## src/rtl/reg_bank_write_if.sv

```systemverilog
// rtl/reg_bank_write_if.sv - write-side bus of the 8-entry register file
//
// Purpose: groups the request inputs (WE, A2..A0, D, Clear) and the
//          registered outputs (Busy, WrAck, Q0..Q7) of reg_bank_write.
// Modports:
//   master : requester side, drives WE/A2/A1/A0/D/Clear, observes outputs
//   slave  : register bank side, receives requests, drives Busy/WrAck/Q0..Q7
interface reg_bank_write_if #(
    parameter int WIDTH = 13
);
    logic             WE;
    logic             A2;
    logic             A1;
    logic             A0;
    logic [WIDTH-1:0] D;
    logic             Clear;
    logic             Busy;
    logic             WrAck;
    logic [WIDTH-1:0] Q0;
    logic [WIDTH-1:0] Q1;
    logic [WIDTH-1:0] Q2;
    logic [WIDTH-1:0] Q3;
    logic [WIDTH-1:0] Q4;
    logic [WIDTH-1:0] Q5;
    logic [WIDTH-1:0] Q6;
    logic [WIDTH-1:0] Q7;

    modport master (
        output WE, A2, A1, A0, D, Clear,
        input  Busy, WrAck, Q0, Q1, Q2, Q3, Q4, Q5, Q6, Q7
    );

    modport slave (
        input  WE, A2, A1, A0, D, Clear,
        output Busy, WrAck, Q0, Q1, Q2, Q3, Q4, Q5, Q6, Q7
    );
endinterface

```

## src/rtl/reg_bank_write.sv

```systemverilog
// rtl/reg_bank_write.sv - write side of the 8 x WIDTH register file with sequential clear
//
// Purpose: decodes {A2,A1,A0} into a one-hot entry enable, stores D with a
//          one-cycle WrAck, and runs an 8-cycle clear sweep on request.
// Ports:
//   Clock : rising-edge clock for all state
//   Reset : synchronous, active-high, overrides everything
//   bus   : reg_bank_write_if.slave (WE, A2..A0, D, Clear in;
//           Busy, WrAck, Q0..Q7 out, all registered)
module reg_bank_write #(
    parameter int               WIDTH     = 13,
    parameter logic [WIDTH-1:0] CLR_VALUE = '0
) (
    input  logic              Clock,
    input  logic              Reset,
    reg_bank_write_if.slave   bus
);
    typedef enum logic [0:0] {
        IDLE  = 1'b0,
        CLEAR = 1'b1
    } state_t;

    state_t           state;
    logic [2:0]       cnt;
    logic             busy;
    logic             wrack;
    logic [WIDTH-1:0] q [8];
    logic [2:0]       addr;

    assign addr = {bus.A2, bus.A1, bus.A0};

    always_ff @(posedge Clock) begin
        if (Reset) begin
            // Reset zeroes the entries regardless of CLR_VALUE and abandons any sweep.
            for (int i = 0; i < 8; i++) begin
                q[i] <= '0;
            end
            state <= IDLE;
            cnt   <= 3'd0;
            busy  <= 1'b0;
            wrack <= 1'b0;
        end else begin
            wrack <= 1'b0;
            case (state)
                IDLE: begin
                    // Clear takes precedence; a simultaneous write is dropped.
                    if (bus.Clear) begin
                        state <= CLEAR;
                        cnt   <= 3'd0;
                        busy  <= 1'b1;
                    end else if (bus.WE) begin
                        q[addr] <= bus.D;
                        wrack   <= 1'b1;
                    end
                end
                CLEAR: begin
                    // WE and Clear are ignored here; one entry is cleared per cycle.
                    q[cnt] <= CLR_VALUE;
                    cnt    <= cnt + 3'd1;
                    if (cnt == 3'd7) begin
                        state <= IDLE;
                        busy  <= 1'b0;
                    end
                end
                default: begin
                    state <= IDLE;
                    busy  <= 1'b0;
                end
            endcase
        end
    end

    assign bus.Busy  = busy;
    assign bus.WrAck = wrack;
    assign bus.Q0    = q[0];
    assign bus.Q1    = q[1];
    assign bus.Q2    = q[2];
    assign bus.Q3    = q[3];
    assign bus.Q4    = q[4];
    assign bus.Q5    = q[5];
    assign bus.Q6    = q[6];
    assign bus.Q7    = q[7];
endmodule

```

## src/flat_wrapper.sv

```systemverilog
// flat-port wrapper written by rule: the top's interface ports become plain ports
module reg_bank_write_flat 
#(
    parameter int               WIDTH     = 13,
    parameter logic [WIDTH-1:0] CLR_VALUE = '0
)
  (Clock, Reset, bus_WE, bus_A2, bus_A1, bus_A0, bus_D, bus_Clear, bus_Busy, bus_WrAck, bus_Q0, bus_Q1, bus_Q2, bus_Q3, bus_Q4, bus_Q5, bus_Q6, bus_Q7);
  reg_bank_write_if #(.WIDTH(WIDTH)) bus_i ();
  input  logic Clock;
  input  logic Reset;
  input wire logic [$bits(bus_i.WE)-1:0] bus_WE;
  input wire logic [$bits(bus_i.A2)-1:0] bus_A2;
  input wire logic [$bits(bus_i.A1)-1:0] bus_A1;
  input wire logic [$bits(bus_i.A0)-1:0] bus_A0;
  input wire logic [$bits(bus_i.D)-1:0] bus_D;
  input wire logic [$bits(bus_i.Clear)-1:0] bus_Clear;
  output wire logic [$bits(bus_i.Busy)-1:0] bus_Busy;
  output wire logic [$bits(bus_i.WrAck)-1:0] bus_WrAck;
  output wire logic [$bits(bus_i.Q0)-1:0] bus_Q0;
  output wire logic [$bits(bus_i.Q1)-1:0] bus_Q1;
  output wire logic [$bits(bus_i.Q2)-1:0] bus_Q2;
  output wire logic [$bits(bus_i.Q3)-1:0] bus_Q3;
  output wire logic [$bits(bus_i.Q4)-1:0] bus_Q4;
  output wire logic [$bits(bus_i.Q5)-1:0] bus_Q5;
  output wire logic [$bits(bus_i.Q6)-1:0] bus_Q6;
  output wire logic [$bits(bus_i.Q7)-1:0] bus_Q7;
  assign bus_i.WE = bus_WE;
  assign bus_i.A2 = bus_A2;
  assign bus_i.A1 = bus_A1;
  assign bus_i.A0 = bus_A0;
  assign bus_i.D = bus_D;
  assign bus_i.Clear = bus_Clear;
  assign bus_Busy = bus_i.Busy;
  assign bus_WrAck = bus_i.WrAck;
  assign bus_Q0 = bus_i.Q0;
  assign bus_Q1 = bus_i.Q1;
  assign bus_Q2 = bus_i.Q2;
  assign bus_Q3 = bus_i.Q3;
  assign bus_Q4 = bus_i.Q4;
  assign bus_Q5 = bus_i.Q5;
  assign bus_Q6 = bus_i.Q6;
  assign bus_Q7 = bus_i.Q7;
  reg_bank_write #(.WIDTH(WIDTH), .CLR_VALUE(CLR_VALUE)) u_core (.Clock(Clock), .Reset(Reset), .bus(bus_i));
endmodule
```

## config.mk

```make
export PLATFORM = asap7
export DESIGN_NAME = reg_bank_write_flat
export DESIGN_NICKNAME = d
export VERILOG_FILES = /design/src/rtl/reg_bank_write_if.sv /design/src/rtl/reg_bank_write.sv /design/src/flat_wrapper.sv
export SDC_FILE = /design/constraint.sdc
export NUM_CORES = 1
export LEC_CHECK = 0
export ABC_AREA = 0
export BUFFER_PORTS_ARGS = -buffer_cell BUFx4_ASAP7_75t_R
export CELL_PAD_IN_SITES_DETAIL_PLACEMENT = 1
export CELL_PAD_IN_SITES_GLOBAL_PLACEMENT = 1
export CORE_MARGIN = 3
export CORE_UTILIZATION = 33
export CORNER = BC
export CTS_CLUSTER_SIZE = 20
export DETAILED_ROUTE_END_ITERATION = 10
export GPL_TIMING_DRIVEN = 0
export PLACE_DENSITY = 0.61
export SYNTH_ARGS = -nofsm -noshare
export SYNTH_HDL_FRONTEND = slang
export SYNTH_SLANG_ARGS = --single-unit
```

## constraint.sdc

```tcl
# times in ps, capacitances in fF
create_clock -name Clock -period 210 [get_ports Clock]
set_clock_uncertainty 10 [all_clocks]
set_input_delay 21 -clock Clock [delete_from_list [all_inputs] [get_ports Clock]]
set_output_delay 21 -clock Clock [all_outputs]
set_load 2 [all_outputs]
```

==> qor.txt, run 1 <==
crit share post-route = 96.8%
crit path buf inv count = 4
Bufs on Longest Clock Path = 2
Internal Power = 1250 uW
sequential fraction of the synthesis area = 38.3%
Psw = 479 uW
Syn Nets = 678
CTS sink cnt = 110
Critical Path AT = 236 ps
gp weighted congestion = 0.530
most frequent cells in the layout = BUFx4 (133), INVx1 (115), DFFHQNx1 (110)
worst vdd ir = 4280 uV
final setup vio count = 0
flop-to-flop setup slack = 7 ps
Top delay family on crit path = buffers and inverters
Total Wirelength = 2440 um
Setup WS post-layout = 6.74 ps
final std cells w/o fill = 941
Slew headroom = 78.6%
Syn Std Cell Area = 83.7 um2
io pins = 126
most used cell, CP = BUFx6f
Synth Flop Type = DFFHQNx1
CP Launch Type = register
1st-iter DRT viols = 199
Worst-Skew Late Latency = 50 ps
syn_area_per_cell = 0.127 um2
peak fanout along the critical path = 10
largest net degree at the start of global routing = 17
clock share of power = 27.7%
root buffer cell = BUFx4
DR vias = 6,351
Port Buffers = 124
Gate power share = 21.3%
hold crit path type = in -> reg
dpl ws = 2.82 ps
synthesis warning total = 1
CP Data Required Time = 242 ps
Overflow after GRT = 0
first-pass GRT wire length = 3570 um
RSZ-0062 raised after global routing = no
synthesis-stage register bit count = 110
CTS tree = done
min Tclk post-route = 203 ps
global-route usage over all layers = 5.93%
Initial Utilization = 33.7%
status = finished, final reports clean
CTS buffer count = 9
Net Sw Frac = 27.8%
post-route ant nets = 0
Util after Layout = 41.7%
Leak = 0.0668 uW
row cnt = 58
asr flop ratio synth = 0%
vias in the first global route = 5,996
Unique masters post-synth = 31
diodes inserted = 0
H-tree levels = 3
die width = 21.9 um
Max Cap Viol = 0
routed wire length per instance = 2.59 um
maximum clock frequency = 4920 MHz
proportion of layout cells with a drive suffix above 1 = 43.4%
Slew @ Worst Pin = 68.5 ps
# resized after CTS = 0
crit-path max cell delay = 41 ps
setup TNS = 0 ps
Final #Nets = 842
element type at the critical path end = register
most common cell after layout, fill and taps aside = BUFx4
Die Y = 21.9 um
Worst-path clk slew = 23 ps
Layout area overhead = 24.0%
DR pass1 iterations = 4
Slowest cell on crit path = DFFHQNx1
synthesized instance count = 658
placed cell count = 898
critical path start-end classification = reg -> reg
hpwl dp = 1840 um
Core ar. = 249 um2
Vias per Instance = 6.75
drc violations = 0
worst-path cell chain = BUFx6f > INVx3 > OR4x2 > BUFx6f > AOI22x1 > BUFx6f > OA21x2
PD cells = 16,600 nW/um2
Final Max Tran Viols = 0
die area = 481 um2
Flop pwr share = 51.0%
Final Hold Viols = 0
==> cell usage after synthesis, types with 2 or more instances <==
cell      count  share of area [%]
AND2x2        3               0.31
AND3x1       29                3.0
AND4x1        2               0.24
AND5x1       13                1.8
AO211x2      26                7.2
AO21x1       33                3.5
AO21x2        9                1.1
AO221x1      39                6.8
AOI21x1       3               0.42
AOI22x1       3               0.52
BUFx2        39                3.4
BUFx3        13                1.4
BUFx4f        3               0.42
BUFx6f        7                1.2
DFFHQNx1    110                 38
INVx1       115                6.0
NAND2x1       4               0.42
NOR2x1      109                 11
OA211x2      14                2.0
OA21x2       70                8.5
OR3x1         4               0.42
==> metal layers <==
layer  share of wire [%]  wire, um  global-route usage (%)
M6                     0         0                       0
M3                    46      1110                    11.5
M5                   3.3        80                    1.51
M2                    40       972                    12.7
M4                    11       274                    3.17
M7                     0         0                       0
==> logic make-up (layout without fill, tap and decap cells) <==
kind of cell,after synthesis,in the layout,synth area share (%)
AOI/OAI and AO/OA,201,201,30.8
buffers and inverters,178,345,12.5
and+or+nand+nor,168,168,18.2
DFF,110,110,38.3
xor gates and xnor gates,1,1,0.192
==> stage by stage <==
| stage | area [um2] | power, uW | hold WS [ps] |
|---|---|---|---|
| final | 104 | 1730 | 3.03 |
| after global routing | 104 | 1780 | 0.0180 |
| after CTS | 103 | 1740 | 0.0923 |
| after detailed placement | 99.7 | 1270 | 33.2 |
| after global placement | 99.7 | 1270 | 33.2 |
| after floorplan | 83.7 | 1140 | 11.7 |
==> worst min-delay path: stages <==
cell,delay (ps)
BUFx2,11
BUFx4,17
AND5x1,14
AO21x2,14
==> final timing paths <==
path | cells after the start | end | start
worst min-delay path | 4 | u_core.q[1][6] | bus_D[6]
worst max-delay path | 7 | u_core.q[4][11] | u_core.state
worst max register to register | 7 | u_core.q[4][11] | u_core.state
worst min register to register | 2 | u_core.bus.Busy | u_core.bus.Busy
==> power by group through the flow <==
stage	Clock [uW]	Sequential, uW	Combinational [uW]
after floorplan	0	909	235
after global routing	508	885	386
after detailed placement	0	914	359
after global placement	0	914	357
after CTS	486	882	368
final	478	882	367
==> sequential cells by signal, summed over array words and instances (netlist names) <==
signal            cells
u_core.bus.Busy       1
u_core.bus.WrAck      1
u_core.cnt            3
u_core.q            104
u_core.state          1
==> timing repair <==
item | in CTS | in global routing
endpoints found under the hold margin | 15 | 8
hold buffers | 18 | 8
setup endpoints to repair | 0 | 10
setup buffers | 0 | 3
==> layout make-up <==
cell class                 count  area, um2
fill                        1573        145
multi-input combinational    370       41.1
tap                          116       3.38
timing repair buffer         153       14.9
inverter                     116       5.10
clock inverter                 2      0.146
clock buffer                  12       1.71
sequential                   110       32.1
buffer                        62       5.35
(Power assumes the default switching activity.)
==> inputs of run 2 (changes only) <==
--- a/config.mk
+++ b/config.mk
@@ -12,6 +12,7 @@
 export CORE_MARGIN = 3
 export CORE_UTILIZATION = 33
 export CORNER = BC
+export CTS_BUF_LIST = BUFx8_ASAP7_75t_R BUFx16f_ASAP7_75t_R
 export CTS_CLUSTER_SIZE = 20
 export DETAILED_ROUTE_END_ITERATION = 10
 export GPL_TIMING_DRIVEN = 0
==> qor.txt, run 2 (same netlist as run 1, synthesis figures left out) <==
Vias per Instance = 6.81 (+0.83%)
Final Max Tran Viols = 0 (unchanged)
die width = 21.9 um (unchanged)
H-tree levels = 3 (unchanged)
Worst-Skew Late Latency = 43 ps (-6 ps)
max FFs per register = 104 (unchanged)
diodes inserted = 0 (unchanged)
routed wire length per instance = 2.60 um (+0.42%)
hpwl dp = 1840 um (unchanged)
1st-iter DRT viols = 230 (+16%)
element type at the critical path end = register
Final Hold Viols = 0 (unchanged)
worst vdd ir = 4220 uV (-1.3%)
CP Launch Type = register
post-route ant nets = 0 (unchanged)
die area = 481 um2 (unchanged)
CTS tree = done
DR vias = 6,322 (-0.46%)
largest net degree at the start of global routing = 17 (unchanged)
PD cells = 17,300 nW/um2 (+3.8%)
Final #Nets = 830 (-1.4%)
Total Wirelength = 2420 um (-0.86%)
most common cell after layout, fill and taps aside = BUFx4
Leak = 0.0666 uW (-0.24%)
hold crit path type = in -> reg
most frequent cells in the layout = BUFx4 (124), INVx1 (115), DFFHQNx1 (110)
proportion of layout cells with a drive suffix above 1 = 42.6% (-0.84 points)
Worst-path clk slew = 15 ps (-8 ps)
Slew @ Worst Pin = 66.6 ps (-1.87 ps)
setup TNS = 0 ps (unchanged)
final setup vio count = 0 (unchanged)
Bufs on Longest Clock Path = 2 (unchanged)
CP Data Required Time = 235 ps (-8 ps)
CTS sink cnt = 110 (unchanged)
vias in the first global route = 5,986 (-0.17%)
Port Buffers = 124 (unchanged)
Slew headroom = 79.2% (+0.59 points)
placed inst area = 99.7 um2 (unchanged)
Initial Utilization = 33.7% (unchanged)
Overflow after GRT = 0 (unchanged)
status = finished, final reports clean
row cnt = 58 (unchanged)
Core ar. = 249 um2 (unchanged)
gp weighted congestion = 0.530 (unchanged)
maximum clock frequency = 4960 MHz (+0.87%)
critical path start-end classification = reg -> reg
CTS buffer count = 9 (unchanged)
DR pass1 iterations = 7 (+3)
Critical Path AT = 226 ps (-9 ps)
Max Cap Viol = 0 (unchanged)
design area = 103 um2 (-0.45%)
# resized after CTS = 0 (unchanged)
RSZ-0062 raised after global routing = no
Layout area overhead = 23.5%
root buffer cell = BUFx8
min Tclk post-route = 202 ps (-1.76 ps)
Most flops, register = u_core.q
first-pass GRT wire length = 3570 um (about the same)
top flop regs = u_core.q: 104 flops, u_core.cnt: 3 flops
io pins = 126 (unchanged)
crit share post-route = 96.0% (-0.84 points)
global-route usage over all layers = 5.92% (-0.0084 points)
drc violations = 0 (unchanged)
peak fanout along the critical path = 10 (unchanged)
Die Y = 21.9 um (unchanged)
==> run 2: cell count changes in the layout (fill, tap and decap cells not counted) <==
cell / change
BUFx2: -11
BUFx8: +10
BUFx4: -9
BUFx12: -1
BUFx16f: +1
BUFx24: -1
BUFx3: -1
BUFx4f: -1
INVx2: +1
==> run 2: worst paths after layout <==
kind                   startpoint              end  slack [ps]  cells past startpoint
hold reg to reg   u_core.bus.Busy  u_core.bus.Busy          36                      2
hold / removal          bus_Clear     u_core.state           3                      3
setup reg to reg     u_core.state  u_core.q[4][11]           8                      7
setup / recovery     u_core.state  u_core.q[4][11]           8                      7
==> run 2: critical path, cell delays in order, from the launching register on <==
cell and delay, ps:
DFFHQNx1 40, BUFx6f 18, INVx3 10, OR4x2 39
BUFx6f 19, AOI22x1 18, BUFx6f 20, OA21x2 17
==> run 2: final cells by class <==
class	instances	area [um2]
Tap cell	116	3.38
Multi-Input combinational cell	370	41.1
Sequential cell	110	32.1
Clock buffer	11	2.07
Timing Repair Buffer	141	14.0
Buffer	62	5.35
Fill cell	1559	145
Inverter	116	5.10
Clock inverter	3	0.204
==> run 2: routing by layer <==
| layer | vias up | global-route usage [%] | wire length, um | share of wire (%) |
|---|---|---|---|---|
| M2 | 3383 | 12.8 | 932 | 39 |
| M5 | 0 | 1.46 | 78 | 3.2 |
| M3 | 352 | 11.4 | 1100 | 46 |
| M6 | 0 | 0 | 0 | 0 |
| M4 | 81 | 3.14 | 301 | 12 |
| M7 | - | 0 | 0 | 0 |
| M1 | 2506 | - | - | - |
==> run 2: power by group <==
part           switching [uW]  total, uW  internal, uW
Sequential               32.7        886           854
Clock                     272        537           265
Combinational             182        362           180
Total                     486       1780          1300
==> run 2: timing repair <==
item | 4_1_cts | 5_1_grt
endpoints found under the hold margin | 14 | 0
hold buffers | 15 | 0
setup buffers | 0 | 2
endpoints found under the setup margin | 0 | 6
==> run 2: per-stage QoR <==
| stage | util (%) | cells | hold WS [ps] | power (uW) | setup slack (ps) |
|---|---|---|---|---|---|
| 3_5_place_dp | 40.1 | 898 | 33.2 | 1270 | 2.82 |
| 3_3_place_gp | 40.1 | 898 | 33.2 | 1270 | 4.28 |
| 5_1_grt | 41.6 | 929 | 1.19 | 1840 | 1.27 |
| 4_1_cts | 41.5 | 927 | 0.314 | 1800 | 5.75 |
| 6_report | 41.6 | 929 | 3.05 | 1780 | 8.50 |
| 2_1_floorplan | - | 658 | 11.7 | 1140 | 18.0 |
==> inputs of run 3 (changes only) <==
--- a/config.mk
+++ b/config.mk
@@ -16,7 +16,7 @@
 export CTS_CLUSTER_SIZE = 20
 export DETAILED_ROUTE_END_ITERATION = 10
 export GPL_TIMING_DRIVEN = 0
-export PLACE_DENSITY = 0.61
+export PLACE_DENSITY = 0.63
 export SYNTH_ARGS = -nofsm -noshare
 export SYNTH_HDL_FRONTEND = slang
 export SYNTH_SLANG_ARGS = --single-unit
==> constraint.sdc (replaced) <==
# times in ps, capacitances in fF
create_clock -name Clock -period 170 [get_ports Clock]
set_clock_uncertainty 10 [all_clocks]
set_input_delay 17 -clock Clock [delete_from_list [all_inputs] [get_ports Clock]]
set_output_delay 17 -clock Clock [all_outputs]
set_load 2 [all_outputs]
==> qor.txt, run 3 (same netlist as run 1, synthesis figures left out) <==
status = finished, violations left
failing checks = setup timing
first-pass GRT wire length = 3680 um (+3.1%)
final std cells w/o fill = 965 (+3.9%)
fill cell count = 1,561 (+0.13%)
Total Wirelength = 2550 um (+5.3%)
1st-iter DRT viols = 193 (-16%)
placed cell count = 898 (unchanged)
global-route usage over all layers = 6.12% (+0.20 points)
drc violations = 0 (unchanged)
worst vdd ir = 5600 uV (+33%)
setup TNS = -1869 ps (-1869 ps)
placed inst area = 101 um2 (+1.1%)
H-tree levels = 3 (unchanged)
Port Buffers = 124 (unchanged)
dpl ws = -34.9 ps (-37.7 ps)
io pins = 126 (unchanged)
Die Y = 21.9 um (unchanged)
Worst R2R Path Depth = 7 (unchanged)
Max Cap Viol = 0 (unchanged)
Final Max Tran Viols = 0 (unchanged)
top flop regs = u_core.q: 104 flops, u_core.cnt: 3 flops
RSZ-0062 raised after global routing = yes
PD cells = 19,800 nW/um2 (+15%)
CTS sink cnt = 110 (unchanged)
crit-path max cell delay = 38 ps (about the same)
row cnt = 58 (unchanged)
root buffer cell = BUFx8
Core ar. = 249 um2 (unchanged)
Hold Path Stages = 4 (+1)
Setup WS post-layout = -24.5 ps (-33.0 ps)
Overflow after GRT = 0 (unchanged)
maximum clock frequency = 5140 MHz (+3.6%)
Final Hold Viols = 0 (unchanged)
CTS tree = done
critical path start-end classification = reg -> reg
crit share post-route = 114% (+18 points)
diodes inserted = 0 (unchanged)
gp weighted congestion = 0.539 (+1.7%)
Critical Path AT = 220 ps (-6 ps)
Leak = 0.0775 uW (+16%)
vias in the first global route = 6,293 (+5.1%)
hpwl dp = 1850 um (+0.25%)
Final #Nets = 864 (+4.1%)
Vias per Instance = 6.78 (-0.44%)
proportion of layout cells with a drive suffix above 1 = 47.8% (+5.3 points)
DR vias = 6,538 (+3.4%)
Util after Layout = 45.2% (+3.7 points)
Worst-Skew Late Latency = 42 ps (about the same)
CP Launch Type = register
most frequent cells in the layout = BUFx4 (124), INVx1 (118), DFFHQNx1 (110)
hold crit path type = in -> reg
min Tclk post-route = 195 ps (-7.00 ps)
Slew @ Worst Pin = 47.7 ps (-19.0 ps)
die area = 481 um2 (unchanged)
element type at the critical path end = register
routed wire length per instance = 2.64 um (+1.4%)
Bufs on Longest Clock Path = 2 (unchanged)
Worst-path clk slew = 17 ps (+2 ps)
largest net degree at the start of global routing = 17 (unchanged)
Slowest cell on crit path = DFFHQNx1
Slew headroom = 85.1% (+5.9 points)
Most flops, register = u_core.q
Initial Utilization = 33.7% (unchanged)
final setup vio count = 104 (+104)
CTS buffer count = 9 (unchanged)
max FFs per register = 104 (unchanged)
peak fanout along the critical path = 9 (-1)
worst-path cell chain = BUFx6f > OR2x6 > OR3x1 > BUFx6f > AOI22x1 > BUFx3 > OA21x2
die width = 21.9 um (unchanged)
post-route ant nets = 0 (unchanged)
most used cell, CP = BUFx6f
design area = 112 um2 (+8.8%)
Layout area overhead = 34.3%
CP Data Required Time = 196 ps (-39 ps)
most common cell after layout, fill and taps aside = BUFx4
DR pass1 iterations = 4 (-3)
[run 3: per-layer routing]
metal	GRT usage [%]	wire length, um
M7	0	0
M6	0	0
M5	1.96	111
M4	2.92	273
M3	11.7	1150
M2	13.3	1020
[run 3: repair_timing]
item | CTS | global route
endpoints found under the setup margin | 104 | 104
setup buffers | 20 | 5
resized for setup | 59 | 31
hold endpoints to repair | 15 | 0
hold buffers | 17 | 0
pin swaps | 18 | 24
gates cloned | 5 | 5
[run 3: final timing paths]
path	start	to	slack [ps]
hold reg to reg	u_core.bus.Busy	u_core.bus.Busy	36
setup / recovery	u_core.state	u_core.q[4][9]	-25
hold / removal	bus_D[3]	u_core.q[1][3]	7
setup reg to reg	u_core.state	u_core.q[4][9]	-25
[run 3: area by class of cell]
| cell class | count | area (um2) | area share, % |
|---|---|---|---|
| multi-input cells | 370 | 44.3 | 39.4 |
| flip-flops and latches | 110 | 32.1 | 28.5 |
| repair buffers | 176 | 18.0 | 16.0 |
| plain buffers | 61 | 7.41 | 6.59 |
| inverters | 116 | 5.13 | 4.57 |
| well taps | 116 | 3.38 | 3.01 |
| clock buffers | 10 | 1.75 | 1.56 |
| clock inverters | 6 | 0.365 | 0.324 |
[run 3: per-stage QoR]
| step | power [uW] | hold slack, ps |
|---|---|---|
| 6_report | 2230 | 6.56 |
| 5_1_grt | 2290 | 4.76 |
| 4_1_cts | 2230 | 4.59 |
| 3_5_place_dp | 1580 | 29.4 |
| 3_3_place_gp | 1580 | 29.3 |
| 2_1_floorplan | 1420 | 7.69 |
[run 3: report_power, final]
group / internal [uW] / switching (uW)
combinational: 271 / 246
sequential: 1050 / 40.1
clock: 281 / 337
total: 1610 / 623
[run 3: worst max-delay path, delay by kind of cell (launching register included)]
family                 cells  cell delay [ps]
AOI/OAI and AO/OA          2               35
and+or+nand+nor            2               44
buffers and inverters      3               56
DFF                        1               38
